===== src/rtl/uart_tx_arb.sv =====
`default_nettype none
// ============================================================================
// Module   : uart_tx_arb
// Brief    : Round-robin scheduler sharing one uart_tx among NCH one-byte
//            holding registers. Define UART_TX_ARB_LOCK_EN to keep packets
//            (delimited by req_last) contiguous on the line.
// Revision : 1.0  initial release
// ============================================================================
module uart_tx_arb #(
  parameter int NCH = 4,
  parameter int DW  = 8,
  parameter int IDW = $clog2(NCH)
) (
  input  logic              clk,
  input  logic              rst,
  input  logic [NCH-1:0]    req_valid,
  input  logic [NCH*DW-1:0] req_data,
  input  logic [NCH-1:0]    req_last,
  output logic [NCH-1:0]    req_ready,
  output logic              tx_valid,
  output logic [7:0]        tx_data,
  input  logic              tx_ready,
  output logic [IDW-1:0]    grant_id,
  output logic              busy
);

  typedef enum logic [1:0] {
    S_IDLE  = 2'd0,
    S_ARB   = 2'd1,
    S_OFFER = 2'd2,
    S_DRAIN = 2'd3
  } state_t;

  state_t                 r_state;
  logic                   r_rdy_meta;
  logic                   r_rdy_s;
  logic [NCH-1:0]         r_full;
  logic [NCH-1:0][DW-1:0] r_data;
  logic [IDW-1:0]         r_ptr;
  logic [NCH-1:0]         w_elig;
  logic                   w_found;
  logic [IDW-1:0]         w_win;
  logic [IDW-1:0]         w_cand;
  logic                   w_take;
`ifdef UART_TX_ARB_LOCK_EN
  logic [NCH-1:0]         r_last;
  logic                   r_last_q;
  logic                   r_lock;
`else
  logic                   w_unused_last;
  assign w_unused_last = ^req_last;
`endif

  assign req_ready = ~r_full;
  assign w_take    = (r_state == S_ARB) && w_found && r_rdy_s;

  // tx_ready comes from the uart_tx bit-rate logic; treat it as asynchronous
  always_ff @(posedge clk or negedge rst) begin
    if (!rst) begin
      r_rdy_meta <= 1'b1;
      r_rdy_s    <= 1'b1;
    end else begin
      r_rdy_meta <= tx_ready;
      r_rdy_s    <= r_rdy_meta;
    end
  end

  always_ff @(posedge clk or negedge rst) begin
    if (!rst) begin
      r_full <= '0;
      r_data <= '0;
`ifdef UART_TX_ARB_LOCK_EN
      r_last <= '0;
`endif
    end else begin
      for (int i = 0; i < NCH; i++) begin
        if (w_take && (w_win == IDW'(i))) begin
          r_full[i] <= 1'b0;
        end else if (req_valid[i] && !r_full[i]) begin
          r_full[i] <= 1'b1;
          r_data[i] <= req_data[i*DW +: DW];
`ifdef UART_TX_ARB_LOCK_EN
          r_last[i] <= req_last[i];
`endif
        end
      end
    end
  end

  always_comb begin
`ifdef UART_TX_ARB_LOCK_EN
    w_elig = r_lock ? (r_full & ({{(NCH-1){1'b0}}, 1'b1} << grant_id)) : r_full;
`else
    w_elig = r_full;
`endif
  end

  // Search downward so the candidate closest to ptr+1 is assigned last and wins
  always_comb begin
    w_found = 1'b0;
    w_win   = '0;
    w_cand  = '0;
    for (int k = NCH; k >= 1; k--) begin
      w_cand = IDW'((int'(r_ptr) + k) % NCH);
      if (w_elig[w_cand]) begin
        w_found = 1'b1;
        w_win   = w_cand;
      end
    end
  end

  always_ff @(posedge clk or negedge rst) begin
    if (!rst) begin
      r_state  <= S_IDLE;
      tx_valid <= 1'b0;
      tx_data  <= '0;
      grant_id <= '0;
      busy     <= 1'b0;
      r_ptr    <= IDW'(NCH-1);
`ifdef UART_TX_ARB_LOCK_EN
      r_last_q <= 1'b0;
      r_lock   <= 1'b0;
`endif
    end else begin
      case (r_state)
        S_IDLE: begin
          if ((|r_full) && r_rdy_s) begin
            r_state <= S_ARB;
            busy    <= 1'b1;
          end
        end
        S_ARB: begin
          if (w_take) begin
            tx_data  <= r_data[w_win];
            grant_id <= w_win;
            r_ptr    <= w_win;
            tx_valid <= 1'b1;
            r_state  <= S_OFFER;
`ifdef UART_TX_ARB_LOCK_EN
            r_last_q <= r_last[w_win];
`endif
          end
        end
        S_OFFER: begin
          // uart_tx drops ready once it has taken the byte
          if (!r_rdy_s) begin
            tx_valid <= 1'b0;
            r_state  <= S_DRAIN;
          end
        end
        S_DRAIN: begin
          if (r_rdy_s) begin
`ifdef UART_TX_ARB_LOCK_EN
            r_lock <= ~r_last_q;
`endif
            if (|r_full) begin
              r_state <= S_ARB;
            end else begin
              r_state <= S_IDLE;
              busy    <= 1'b0;
            end
          end
        end
        default: begin
          r_state  <= S_IDLE;
          tx_valid <= 1'b0;
          busy     <= 1'b0;
        end
      endcase
    end
  end

endmodule
`default_nettype wire


===== config.mk =====
export PLATFORM = asap7
export DESIGN_NAME = uart_tx_arb
export DESIGN_NICKNAME = d
export VERILOG_FILES = /design/src/rtl/uart_tx_arb.sv
export SDC_FILE = /design/constraint.sdc
export NUM_CORES = 1
export LEC_CHECK = 0
export ABC_AREA = 1
export BUFFER_PORTS_ARGS = -buffer_cell BUFx2_ASAP7_75t_R
export CAP_MARGIN = 10
export CORE_MARGIN = 1.2
export CORE_UTILIZATION = 30
export CORNER = TC
export CTS_CLUSTER_SIZE = 28
export DETAILED_ROUTE_END_ITERATION = 12
export HOLD_SLACK_MARGIN = 12.0
export SLEW_MARGIN = 20
export SYNTH_ARGS = -nofsm -noshare
export SYNTH_HDL_FRONTEND = slang
export SYNTH_SLANG_ARGS = --single-unit

===== constraint.sdc =====
# times in ps, capacitances in fF
create_clock -name clk -period 652 [get_ports clk]
set_input_delay 0 -clock clk [delete_from_list [all_inputs] [get_ports clk]]
set_output_delay 0 -clock clk [all_outputs]
set_load 10 [all_outputs]

=== Yosys cells after proc, flatten, opt, wreduce, memory -nomap -nowiden ===
Cells that the tools add are included.

* Bits in registers: 54
* Input bits: 43
* Output and inout port bits: 16
* Logic and storage cells: 112

* $add $sub $neg: 4
* Order comparisons: 5
* Eq/ne operators: 11
* Multiplexer cells: 39
* Bitwise operators: 5
* Reductions and logical operators: 32

{| class="wikitable"
|+ Operator list
! kind !! count
|-
| two-way mux 1 bit || 22
|-
| binary-select mux 8 bit (select 2 bit) || 1
|-
| two-way mux 2 bit || 8
|-
| < comparator 2 x 3 -> 1 bit, second input constant || 5
|-
| nonzero test 2 bit || 6
|-
| logical AND 1 bit || 11
|-
| != test 2 bit, second input constant || 5
|-
| AND reduction 2 bit || 5
|-
| binary-select mux 1 bit (select 2 bit) || 4
|-
| equality test 2 bit, second input constant || 4
|-
| two-way mux 8 bit || 1
|-
| case mux 2 bit (4 select lines) || 1
|-
| AND reduction 4 bit || 2
|-
| adder 2 x 1 -> 2 bit, second input constant || 2
|-
| adder 2 bit, second input constant || 2
|-
| equality test 2 x 1 -> 1 bit, second input constant || 2
|-
| logical NOT 1 bit || 4
|-
| logical NOT 2 bit || 2
|-
| inverter 1 bit || 4
|-
| inverter 4 bit || 1
|-
| case mux 1 bit (2 select lines) || 2
|-
| OR reduction 4 bit || 1
|-
| AND reduction 3 bit || 1
|}

=== Longest topological paths before layout ===
Gate-level depths: netlist of the first run.

* Word-level depth: 12
* Gate-level depth with buffers: 13
* Mapped depth without buffers: 11

=== Least setup slack after synthesis of the first run ===
OpenSTA, ideal clock, no wires.

* Kind: flip-flop to flip-flop
* From: reg r_full[0]
* To: reg tx_data[4]
* Library setup time: 26.6 ps
* Data arrival time: 346.4 ps
* Required time: 625.4 ps
* Setup slack: 279.1 ps
* Stages on the path, launching flop included: 12
* Path buffers: 1
* Period minus slack after synthesis: 372.9 ps
* Cells stage by stage: DFFASRHQNx1 > INVx1 > OAI21x1 > NOR2x1 > NOR2x2 > OAI21x1 > NOR2x2 > BUFx12f > OAI21x1 > AOI21x1 > NOR2x1 > AOI21x1

* Cells in the longest elaborated chain, start to end: 9
* Elaborated cells on any way between the ends: 21
* Those cells by class: mux: 18; reduce/logical: 3

{| class="wikitable"
|+ RTL lines
! what !! RTL line !! text
|-
| start, declared || 37 || <nowiki>logic [NCH-1:0] r_full;</nowiki>
|-
| start signal, assigned || 70 || <nowiki>r_full <= '0;</nowiki>
|-
| start signal, assigned by index || 78 || <nowiki>r_full[i] <= 1'b0;</nowiki>
|-
| start signal, assigned by index || 80 || <nowiki>r_full[i] <= 1'b1;</nowiki>
|-
| parallel branches: the longest is 9 deep, another holds binary-select mux 8 bit (select 2 bit) || n/a ||
|-
| end signal, assigned || 134 || <nowiki>tx_data <= r_data[w_win];</nowiki>
|-
| end, declared || 21 || <nowiki>output logic [7:0] tx_data,</nowiki>
|}

Several ways; the timed one is not identified. The select of a mux whose other input is x is not followed.
A chain may end at the register's enable or synchronous reset.

=== Final worst setup path of the first run ===
* From: reg r_ptr[0]
* To: reg tx_data[6]

* Cells in the longest elaborated chain, start to end: 10
* Elaborated cells on any way between the ends: 25
* Those cells by class: add/sub: 4; mux: 18; reduce/logical: 3

{| class="wikitable"
|+ RTL lines
! what !! RTL line !! text
|-
| start, declared || 39 || <nowiki>logic [IDW-1:0] r_ptr;</nowiki>
|-
| start signal, assigned || 119 || <nowiki>r_ptr <= IDW'(NCH-1);</nowiki>
|-
| start signal, assigned || 136 || <nowiki>r_ptr <= w_win;</nowiki>
|-
| parallel branches: the longest is 10 deep, another holds adder 2 x 1 -> 2 bit || n/a ||
|}

Several ways; the timed one is not identified. The select of a mux whose other input is x is not followed.

==> results of run 1 <==
-- synth_stat cells --
cell type	n
BUFx3	1
NOR2x2	8
AOI22x1	2
DFFASRHQNx1	54
INVx5	2
OA22x2	1
AO32x1	1
OAI21x1	37
INVx1	60
AND2x2	4
NAND2x1	8
AND4x1	1
AND3x1	2
AO21x1	39
BUFx2	6
NOR2x1	61
BUFx6f	4
OR3x1	2
XOR2x2	1
TIEHIx1	1
NAND2x2	3
OA21x2	2
AOI21x1	31
INVx2	2
BUFx12f	2
-- report_power, final --
| part | internal, mW | switching, mW | total, mW |
|---|---|---|---|
| clock | 0.0198 | 0.0309 | 0.0507 |
| combinational | 0.191 | 0.324 | 0.515 |
| sequential | 0.168 | 0.0420 | 0.210 |
| total | 0.379 | 0.397 | 0.776 |
-- flip-flops by register name, indices dropped and copies added (netlist names) --
register and cells:
busy 1, grant_id 2, r_data 32, r_full 4
r_ptr 2, r_rdy_meta 1, r_rdy_s 1, r_state 2
tx_data 8, tx_valid 1
-- area by class of cell --
type / instances / area [sq um] / share of cell area
Multi-Input combinational cell: 203 / 20.70 / 0.3186
Sequential cell: 54 / 20.47 / 0.3150
Timing Repair Buffer: 207 / 15.12 / 0.2327
Inverter: 64 / 2.945 / 0.04532
Tap cell: 90 / 2.624 / 0.04039
Tie cell: 54 / 2.362 / 0.03635
Clock buffer: 6 / 0.6853 / 0.01055
Clock inverter: 1 / 0.07290 / 0.001122
-- worst max-delay path, stage by stage (launching register included) --
cell and delay (ps):
DFFASRHQNx1 128, XOR2x2 69, INVx2 18, NOR2x2 18
OAI21x1 17, AOI21x1 85, NOR2x2 42, NOR2x1 30
AOI21x1 16, AOI21x1 14
-- per-layer routing --
metal	GRT usage	share of wire	vias to the layer above	wire length, um
M2	0.1140	0.39	1894	376
M1	-	-	1503	-
M6	0	0	0	0
M3	0.1168	0.52	98	493
M7	0	0	-	0
M5	0.01696	0.037	0	35
M4	0.02067	0.050	34	48
-- what timing repair did --
| item | CTS | global route |
|---|---|---|
| resized for setup | 0 | 0 |
| endpoints found under the hold margin | 58 | 36 |
| hold buffers | 106 | 45 |
-- metrics by stage --
| stage | area, sq um | utilization |
|---|---|---|
| after floorplan | 48.11 | - |
| after global placement | 53.22 | 0.3558 |
| after detailed placement | 53.22 | 0.3558 |
| after CTS | 61.70 | 0.4125 |
| after global routing | 64.98 | 0.4344 |
| final | 64.98 | 0.4344 |
-- logic make-up (layout without fill, tap and decap cells) --
logic type / after synthesis / after routing / share of synthesized area
XOR/XNOR: 1 / 1 / 0.003502
other: 1 / 54 / 0.0009551
flip-flops: 54 / 54 / 0.4470
AO/OA/AOI/OAI: 113 / 113 / 0.2642
buffers and inverters: 77 / 278 / 0.09997
AND/OR/NAND/NOR: 89 / 89 / 0.1843
-- final timing paths --
path	start	endpoint	slack, ps	depth (start not counted)
worst max-delay path	r_ptr[0]	tx_data[6]	192	9
worst min-delay path	rst	r_data[28]	13	5
worst max register to register	r_ptr[0]	tx_data[6]	192	9
worst min register to register	r_rdy_meta	r_rdy_s	46	1
max in group asynchronous	rst	r_ptr[0]	577	5
min in group clk	tx_ready	r_rdy_meta	20	6
==> metrics.yaml, run 1 <==
status:
  status: "finished clean"
sta:
  hold_violations: 0
  setup_viol: 0
  whs_ps: 13.40
  period_needed_ps: 460.4
  fmax_mhz: 2172
  worst_pin_slew_ps: 185.1
  fin_ws_ps: 191.6
  period_share: 0.7062
  slew_headroom: 0.4216
  rsz0062_at_grt: "no"
  slew_viol_final: 0
  tns_ps: 0
  clock_skew_ps: 3.863
setup_path:
  path_max_fanout: 15
  cp.required_ps: 695
  criticalPathCategory: "flip-flop to flip-flop"
  cp_data_arrival_time_ps: 504
  end_kind: "flip-flop"
  cp-start-kind: "flip-flop"
placed_design:
  pre_cts_ws_ps: 191.2
  place_inst: 521
  io_buffers: 54
  place.gp.congestion: 0.5590
  dp_hpwl_um: 697.3
die:
  fp.coreArea_sq_um: 149.6
  die_area_sq_um: 217.7
  ios: 59
  die_y_um: 14.76
  fp-row-count: 45
  fp.dieW_um: 14.76
  floorplan.initialDensity: 0.3061
logic_synthesis:
  synth_top_area_cell: "DFFASRHQNx1"
  synth_cell_types: 25
  synth_seq_cells: 54
  syn_inst: 335
  synth_warnings: 1
  syn-cell-area_sq_um: 45.80
  yosysSeqAreaShare: 0.4470
  synth.avg_cell_area_sq_um: 0.1367
  synth_top_area_share: 0.4470
  yosys-top-cells-area: "DFFASRHQNx1 (45%), NOR2x1 (12%), OAI21x1 (9.4%), AOI21x1 (7.9%), AO21x1 (7.4%)"
power:
  power_uw: 775.6
  worst_ir_drop_vdd_mv: 2.818
  p_per_area_nw_per_um2: 11940
  p_leak_nw: 41.98
finish:
  stdcell_count: 679
  nNetsFinal: 632
  fillers: 809
  diodes: 0
  drive_gt1_frac: 0.4024
  final_cell_mix: "BUFx2 (205), NOR2x1 (61), INVx1 (60), DFFASRHQNx1 (54), TIEHIx1 (54)"
  area_delta_synth_final_pct: 41.90
  layout_commonest_cell: "BUFx2"
cts:
  worstSkewPairLatency_ps: 61
  cts_root_buffer: "BUFx4"
  cts_tree: "built"
  cts_buffers: 5
  cts_buffer_depth: 2
  cts_setup_buffers: 0
  clock-sinks: 54
  h-tree-depth: 2
  clk_pin_slew_ps: 29
grt:
  grt-ovfl-total: 0
  grt_pass1_vias: 3373
  grt_start_max_net_pins: 34
  grt_first_pass_wirelength_um: 1528
  track_usage: 0.05538
route:
  vias: 3529
  avgRoutedWirePerCell_um: 1.405
  ant_nets: 0
  routed_wl_um: 954
  avgViaCountPerCell: 5.197
  dr.pass1.iters: 2
  drc: 0
  drt_iter0_drc: 34
flow_run:
  maxCapViolCount: 0
hold_path:
  hold_path_class: "input port to asynchronous set/reset pin"
Power figures use the tool's default switching activity.
==> inputs of run 2 (changes only) <==
==> constraint.sdc (replaced) <==
# times in ps, capacitances in fF
create_clock -name clk -period 420 [get_ports clk]
set_input_delay 0 -clock clk [delete_from_list [all_inputs] [get_ports clk]]
set_output_delay 0 -clock clk [all_outputs]
set_load 10 [all_outputs]
==> metrics.yaml, run 2 (synthesis gave the netlist of run 1 again) <==
placed_design:
  dp_hpwl_um: 698.9  # was 697.3 um
  place.gp.congestion: 0.5523  # was 0.5590
  io_buffers: 54  # unchanged
  pre_cts_ws_ps: 39.30  # was 191.2 ps
cts:
  cts_setup_buffers: 0  # unchanged
  h-tree-depth: 2  # unchanged
  cts_buffers: 5  # unchanged
  ctsHoldBuffers: 109  # was 106
  worstSkewPairLatency_ps: 61  # about the same
  clk_pin_slew_ps: 31  # was 29 ps
  cts_buffer_depth: 2  # unchanged
  cts_tree: "built"  # unchanged
  clock-sinks: 54  # unchanged
  ctsResizeCount: 0  # unchanged
  cts_root_buffer: "BUFx4"  # unchanged
finish:
  nNetsFinal: 639  # was 632
  layout_commonest_cell: "BUFx2"  # unchanged
  diodes: 0  # unchanged
  top_regs: "r_data x32, tx_data x8, r_full x4"  # unchanged
  fillers: 820  # was 809
  drive_gt1_frac: 0.4104  # was 0.4024
  seq_area_sq_um: 20.47  # unchanged
  final_cell_mix: "BUFx2 (207), NOR2x1 (61), INVx1 (60), DFFASRHQNx1 (54), TIEHIx1 (54)"  # was BUFx2 (205), NOR2x1 (61), INVx1 (60), DFFASRHQNx1 (54), TIEHIx1 (54)
  multi_input_area_sq_um: 20.70  # unchanged
  largest_reg_flops: 32  # unchanged
  area_delta_synth_final_pct: 43.62  # was 41.90%
  top_register: "r_data"  # unchanged
sta:
  worst_pin_slew_ps: 148.5  # was 185.1 ps
  slew_viol_final: 0  # unchanged
  setup_viol: 0  # unchanged
  fmax_mhz: 2560  # was 2172 MHz
  rsz0062_at_grt: "no"  # unchanged
  period_share: 0.9302  # was 0.7062
  slew_headroom: 0.5360  # was 0.4216
  clock_skew_ps: 4.025  # was 3.863 ps
  tns_ps: 0  # unchanged
  period_needed_ps: 390.7  # was 460.4 ps
  fin_ws_ps: 29.33  # was 191.6 ps
  hold_violations: 0  # unchanged
die:
  die_area_sq_um: 217.7  # unchanged
  fp.dieW_um: 14.76  # unchanged
  floorplan.initialDensity: 0.3061  # unchanged
  die_y_um: 14.76  # unchanged
  fp.coreArea_sq_um: 149.6  # unchanged
  fp-row-count: 45  # unchanged
  ios: 59  # unchanged
route:
  vias: 3677  # was 3529
  avgRoutedWirePerCell_um: 1.437  # was 1.405 um
  avgViaCountPerCell: 5.352  # was 5.197
  drc: 0  # unchanged
  drt_iter0_drc: 42  # was 34
  route.m4.wl_um: 64  # was 48 um
  routed_wl_um: 987  # was 954 um
  ant_nets: 0  # unchanged
  dr.pass1.iters: 3  # was 2
  wl_m3_um: 511  # was 493 um
  wl_m2_um: 380  # was 376 um
setup_path:
  cp_data_arrival_time_ps: 439  # was 504 ps
  end_kind: "flip-flop"  # unchanged
  path_max_fanout: 15  # unchanged
  r2r-end: "r_full[1]"  # was tx_data[6]
  rrSetupSlack_ps: 29  # was 192 ps
  cp-start-kind: "flip-flop"  # unchanged
  r2r_cells: 11  # was 9
  criticalPathCategory: "flip-flop to flip-flop"  # unchanged
  r2r_start: "r_ptr[0]"  # unchanged
  cp.required_ps: 469  # was 695 ps
flow_run:
  maxCapViolCount: 0  # unchanged
hold_path:
  hold_path_class: "input port to asynchronous set/reset pin"  # unchanged
power:
  p_leak_nw: 42.95  # was 41.98 nW
  worst_ir_drop_vdd_mv: 3.258  # was 2.818 mV
  p_per_area_nw_per_um2: 18700  # was 11940 nW/um^2
grt:
  grt_first_pass_wirelength_um: 1548  # was 1528 um
  track_usage: 0.05611  # was 0.05538
  grt-ovfl-total: 0  # unchanged
  grt_pass1_vias: 3513  # was 3373
  grt_start_max_net_pins: 37  # was 34
status:
  status: "finished clean"  # unchanged
-- run 2: final cells by class --
type / count / area share
multi-input combinational: 203 / 0.3148
inverter: 64 / 0.04478
tie: 54 / 0.03591
clock inverter: 1 / 0.001552
timing repair buffer: 214 / 0.2388
sequential: 54 / 0.3112
clock buffer: 7 / 0.01308
tap: 90 / 0.03990
-- run 2: per-stage QoR --
step	power (mW)	hold WS [ps]	utilization	instance area, sq um	cells
2_1_floorplan	1.006	-26.67	-	48.11	388
3_3_place_gp	1.064	5.498	0.3587	53.65	526
3_5_place_dp	1.070	5.603	0.3587	53.65	526
4_1_cts	1.228	-33.75	0.4182	62.56	643
5_1_grt	1.285	16.42	0.4397	65.77	687
6_report	1.230	16.45	0.4397	65.77	687
-- run 2: layer usage --
metal  share of wire  track usage  vias up
M1                 -            -     1518
M2              0.39       0.1142     2011
M3              0.52       0.1185      112
M4             0.065      0.02159       36
M5             0.031      0.01773        0
M6                 0            0        0
M7                 0            0        -
-- run 2: where the power goes --
| group | switching [mW] | internal [mW] |
|---|---|---|
| Combinational | 0.514 | 0.307 |
| Clock | 0.0510 | 0.0392 |
| Sequential | 0.0585 | 0.260 |
-- run 2: worst max-delay path, cell delays in order (launching register included) --
cell and delay (ps):
DFFASRHQNx1 87, BUFx3 42, NAND2x2 15, OAI21x1 26, NOR2x2 21, NOR2x1 15
OAI21x1 27, NOR2x2 47, NOR2x2 26, NOR2x1 26, AOI22x1 20, BUFx2 22
-- run 2: how the worst max path moves through the flow --
stage | from | end | slack [ps]
after global routing | r_ptr[0] | r_full[1] | 14
after global placement | r_ptr[0] | tx_data[6] | 44
after floorplan | r_full[0] | tx_data[4] | 47
after CTS | r_ptr[0] | r_full[1] | 31
after detailed placement | r_ptr[0] | tx_data[6] | 39
final | r_ptr[0] | r_full[1] | 29
==> inputs of run 3 (changes only) <==
--- a/config.mk
+++ b/config.mk
@@ -9,7 +9,7 @@
 export BUFFER_PORTS_ARGS = -buffer_cell BUFx2_ASAP7_75t_R
 export CAP_MARGIN = 10
 export CORE_MARGIN = 1.2
-export CORE_UTILIZATION = 30
+export CORE_UTILIZATION = 33
 export CORNER = TC
 export CTS_CLUSTER_SIZE = 28
 export DETAILED_ROUTE_END_ITERATION = 12
==> metrics.yaml, run 3 (synthesis gave the netlist of run 1 again) <==
status:
  status: "finished clean"  # unchanged
finish:
  stdcell_area_sq_um: 65.48  # was 65.77 sq um
  multi_input_area_sq_um: 20.70  # unchanged
  diodes: 0  # unchanged
  top_register: "r_data"  # unchanged
  fillers: 736  # was 820
  seq_area_sq_um: 20.47  # unchanged
  top_regs: "r_data x32, tx_data x8, r_full x4"  # unchanged
  drive_gt1_frac: 0.4074  # was 0.4104
  largest_reg_flops: 32  # unchanged
  layout_commonest_cell: "BUFx2"  # unchanged
  final_cell_mix: "BUFx2 (205), NOR2x1 (61), INVx1 (60), DFFASRHQNx1 (54), TIEHIx1 (54)"  # was BUFx2 (207), NOR2x1 (61), INVx1 (60), DFFASRHQNx1 (54), TIEHIx1 (54)
  nNetsFinal: 636  # was 639
  area_delta_synth_final_pct: 42.98  # was 43.62%
power:
  power.share.clock: 0.072  # was 0.073
  switching_power_uw: 623.5  # was 623.7 uW
  swShare: 0.5072  # was 0.5071
  p_leak_nw: 42.82  # was 42.95 nW
  power_frac_comb: 0.667  # was 0.668
  intPower_uw: 605.7  # was 606.1 uW
  power.share.sequential: 0.261  # was 0.259
  worst_ir_drop_vdd_mv: 3.564  # was 3.258 mV
  p_per_area_nw_per_um2: 18770  # was 18700 nW/um^2
sta:
  period_share: 0.9367  # was 0.9302
  clock_skew_ps: 4.174  # was 4.025 ps
  fmax_mhz: 2542  # was 2560 MHz
  period_needed_ps: 393.4  # was 390.7 ps
  slew_headroom: 0.4259  # was 0.5360
  tns_ps: 0  # unchanged
  worst_pin_slew_ps: 183.7  # was 148.5 ps
  slew_viol_final: 0  # unchanged
  hold_violations: 0  # unchanged
  setup_viol: 0  # unchanged
  rsz0062_at_grt: "no"  # unchanged
die:
  ios: 59  # unchanged
  floorplan.initialDensity: 0.3366  # was 0.3061
  die_y_um: 14.18  # was 14.76 um
  fp.coreArea_sq_um: 136.0  # was 149.6 sq um
  die_area_sq_um: 201.1  # was 217.7 sq um
  fp-row-count: 43  # was 45
  fp.dieW_um: 14.18  # was 14.76 um
route:
  ant_nets: 0  # unchanged
  routed_wl_um: 956  # was 987 um
  vias: 3649  # was 3677
  dr.pass1.iters: 3  # unchanged
  drt_iter0_drc: 43  # was 42
  drc: 0  # unchanged
  avgRoutedWirePerCell_um: 1.406  # was 1.437 um
  avgViaCountPerCell: 5.366  # was 5.352
grt:
  grt_start_max_net_pins: 45  # was 37
  grt_first_pass_wirelength_um: 1543  # was 1548 um
  grt_pass1_vias: 3584  # was 3513
  grt-ovfl-total: 0  # unchanged
  track_usage: 0.05909  # was 0.05611
setup_path:
  cp-start-kind: "flip-flop"  # unchanged
  cp_data_arrival_time_ps: 441  # was 439 ps
  criticalPathCategory: "flip-flop to flip-flop"  # unchanged
  end_kind: "flip-flop"  # unchanged
  path_max_fanout: 15  # unchanged
  cp.required_ps: 467  # was 469 ps
cts:
  cts_tree: "built"  # unchanged
  h-tree-depth: 2  # unchanged
  clock-sinks: 54  # unchanged
  worstSkewPairLatency_ps: 60  # was 61 ps
  cts_root_buffer: "BUFx4"  # unchanged
  cts_buffers: 5  # unchanged
  cts_setup_buffers: 0  # unchanged
  clk_pin_slew_ps: 30  # was 31 ps
  cts_buffer_depth: 2  # unchanged
hold_path:
  hold_path_class: "input port to flip-flop"  # was input port to asynchronous set/reset pin
placed_design:
  io_buffers: 54  # unchanged
  placed_cell_area_sq_um: 53.51  # was 53.65 sq um
  dp_hpwl_um: 685.9  # was 698.9 um
  place.gp.congestion: 0.5391  # was 0.5523
flow_run:
  maxCapViolCount: 0  # unchanged
[run 3: cell count changes in the layout (fill, tap and decap cells not counted), sizes merged]
cell / change
BUF: -3
[run 3: through the flow]
step | util | setup slack, ps | hold slack [ps] | power, mW | cells
after floorplan | - | 47.07 | -26.67 | 1.006 | 388
after global placement | 0.3933 | 39.68 | 5.472 | 1.066 | 521
after CTS | 0.4588 | 29.00 | -31.27 | 1.229 | 638
after global routing | 0.4813 | 9.644 | 12.37 | 1.284 | 680
after detailed placement | 0.3933 | 34.32 | 5.482 | 1.072 | 521
final | 0.4813 | 26.58 | 13.75 | 1.229 | 680
[run 3: routing by layer]
metal	vias to the layer above	track usage	wire, um
M1	1512	-	-
M2	1975	0.1192	350
M3	122	0.1325	510
M4	40	0.01665	64
M5	0	0.01679	30
M6	0	0	0
M7	-	0	0
[run 3: worst max-delay path, stage by stage (launching register included)]
cell and delay, ps:
DFFASRHQNx1 96, BUFx6f 40, NAND2x2 13, OAI21x1 26
NOR2x2 20, NOR2x1 15, OAI21x1 28, NOR2x2 46
NOR2x2 26, NOR2x1 25, AOI22x1 19, BUFx2 22
[run 3: power groups by stage]
stage	logic, mW	clock network, mW	registers, mW
after CTS	0.818	0.0895	0.322
after detailed placement	0.746	0	0.327
after floorplan	0.678	0	0.328
after global placement	0.741	0	0.325
final	0.820	0.0882	0.321
after global routing	0.864	0.0935	0.326
[run 3: repair_timing]
action	CTS	global route
resized for setup	0	0
hold buffers	109	42
hold endpoints to repair	78	73
setup endpoints to repair	0	0
[run 3: path summary, 6_finish.rpt]
path                         startpoint          to  slack (ps)  depth (start not counted)
setup / recovery               r_ptr[0]   r_full[1]          27                         11
hold / removal             req_valid[2]   r_full[2]          14                          4
setup reg to reg               r_ptr[0]   r_full[1]          27                         11
hold reg to reg              r_rdy_meta     r_rdy_s          46                          1
max in group asynchronous           rst   r_data[9]         324                          6
min in group asynchronous           rst  r_data[16]          14                          6
[run 3: area by class of cell]
class / count / share of cell area
multi-input combinational: 203 / 0.3162
sequential: 54 / 0.3126
timing repair buffer: 211 / 0.2371
inverter: 64 / 0.04498
tap: 86 / 0.03830
tie: 54 / 0.03607
clock buffer: 7 / 0.01314
clock inverter: 1 / 0.001559
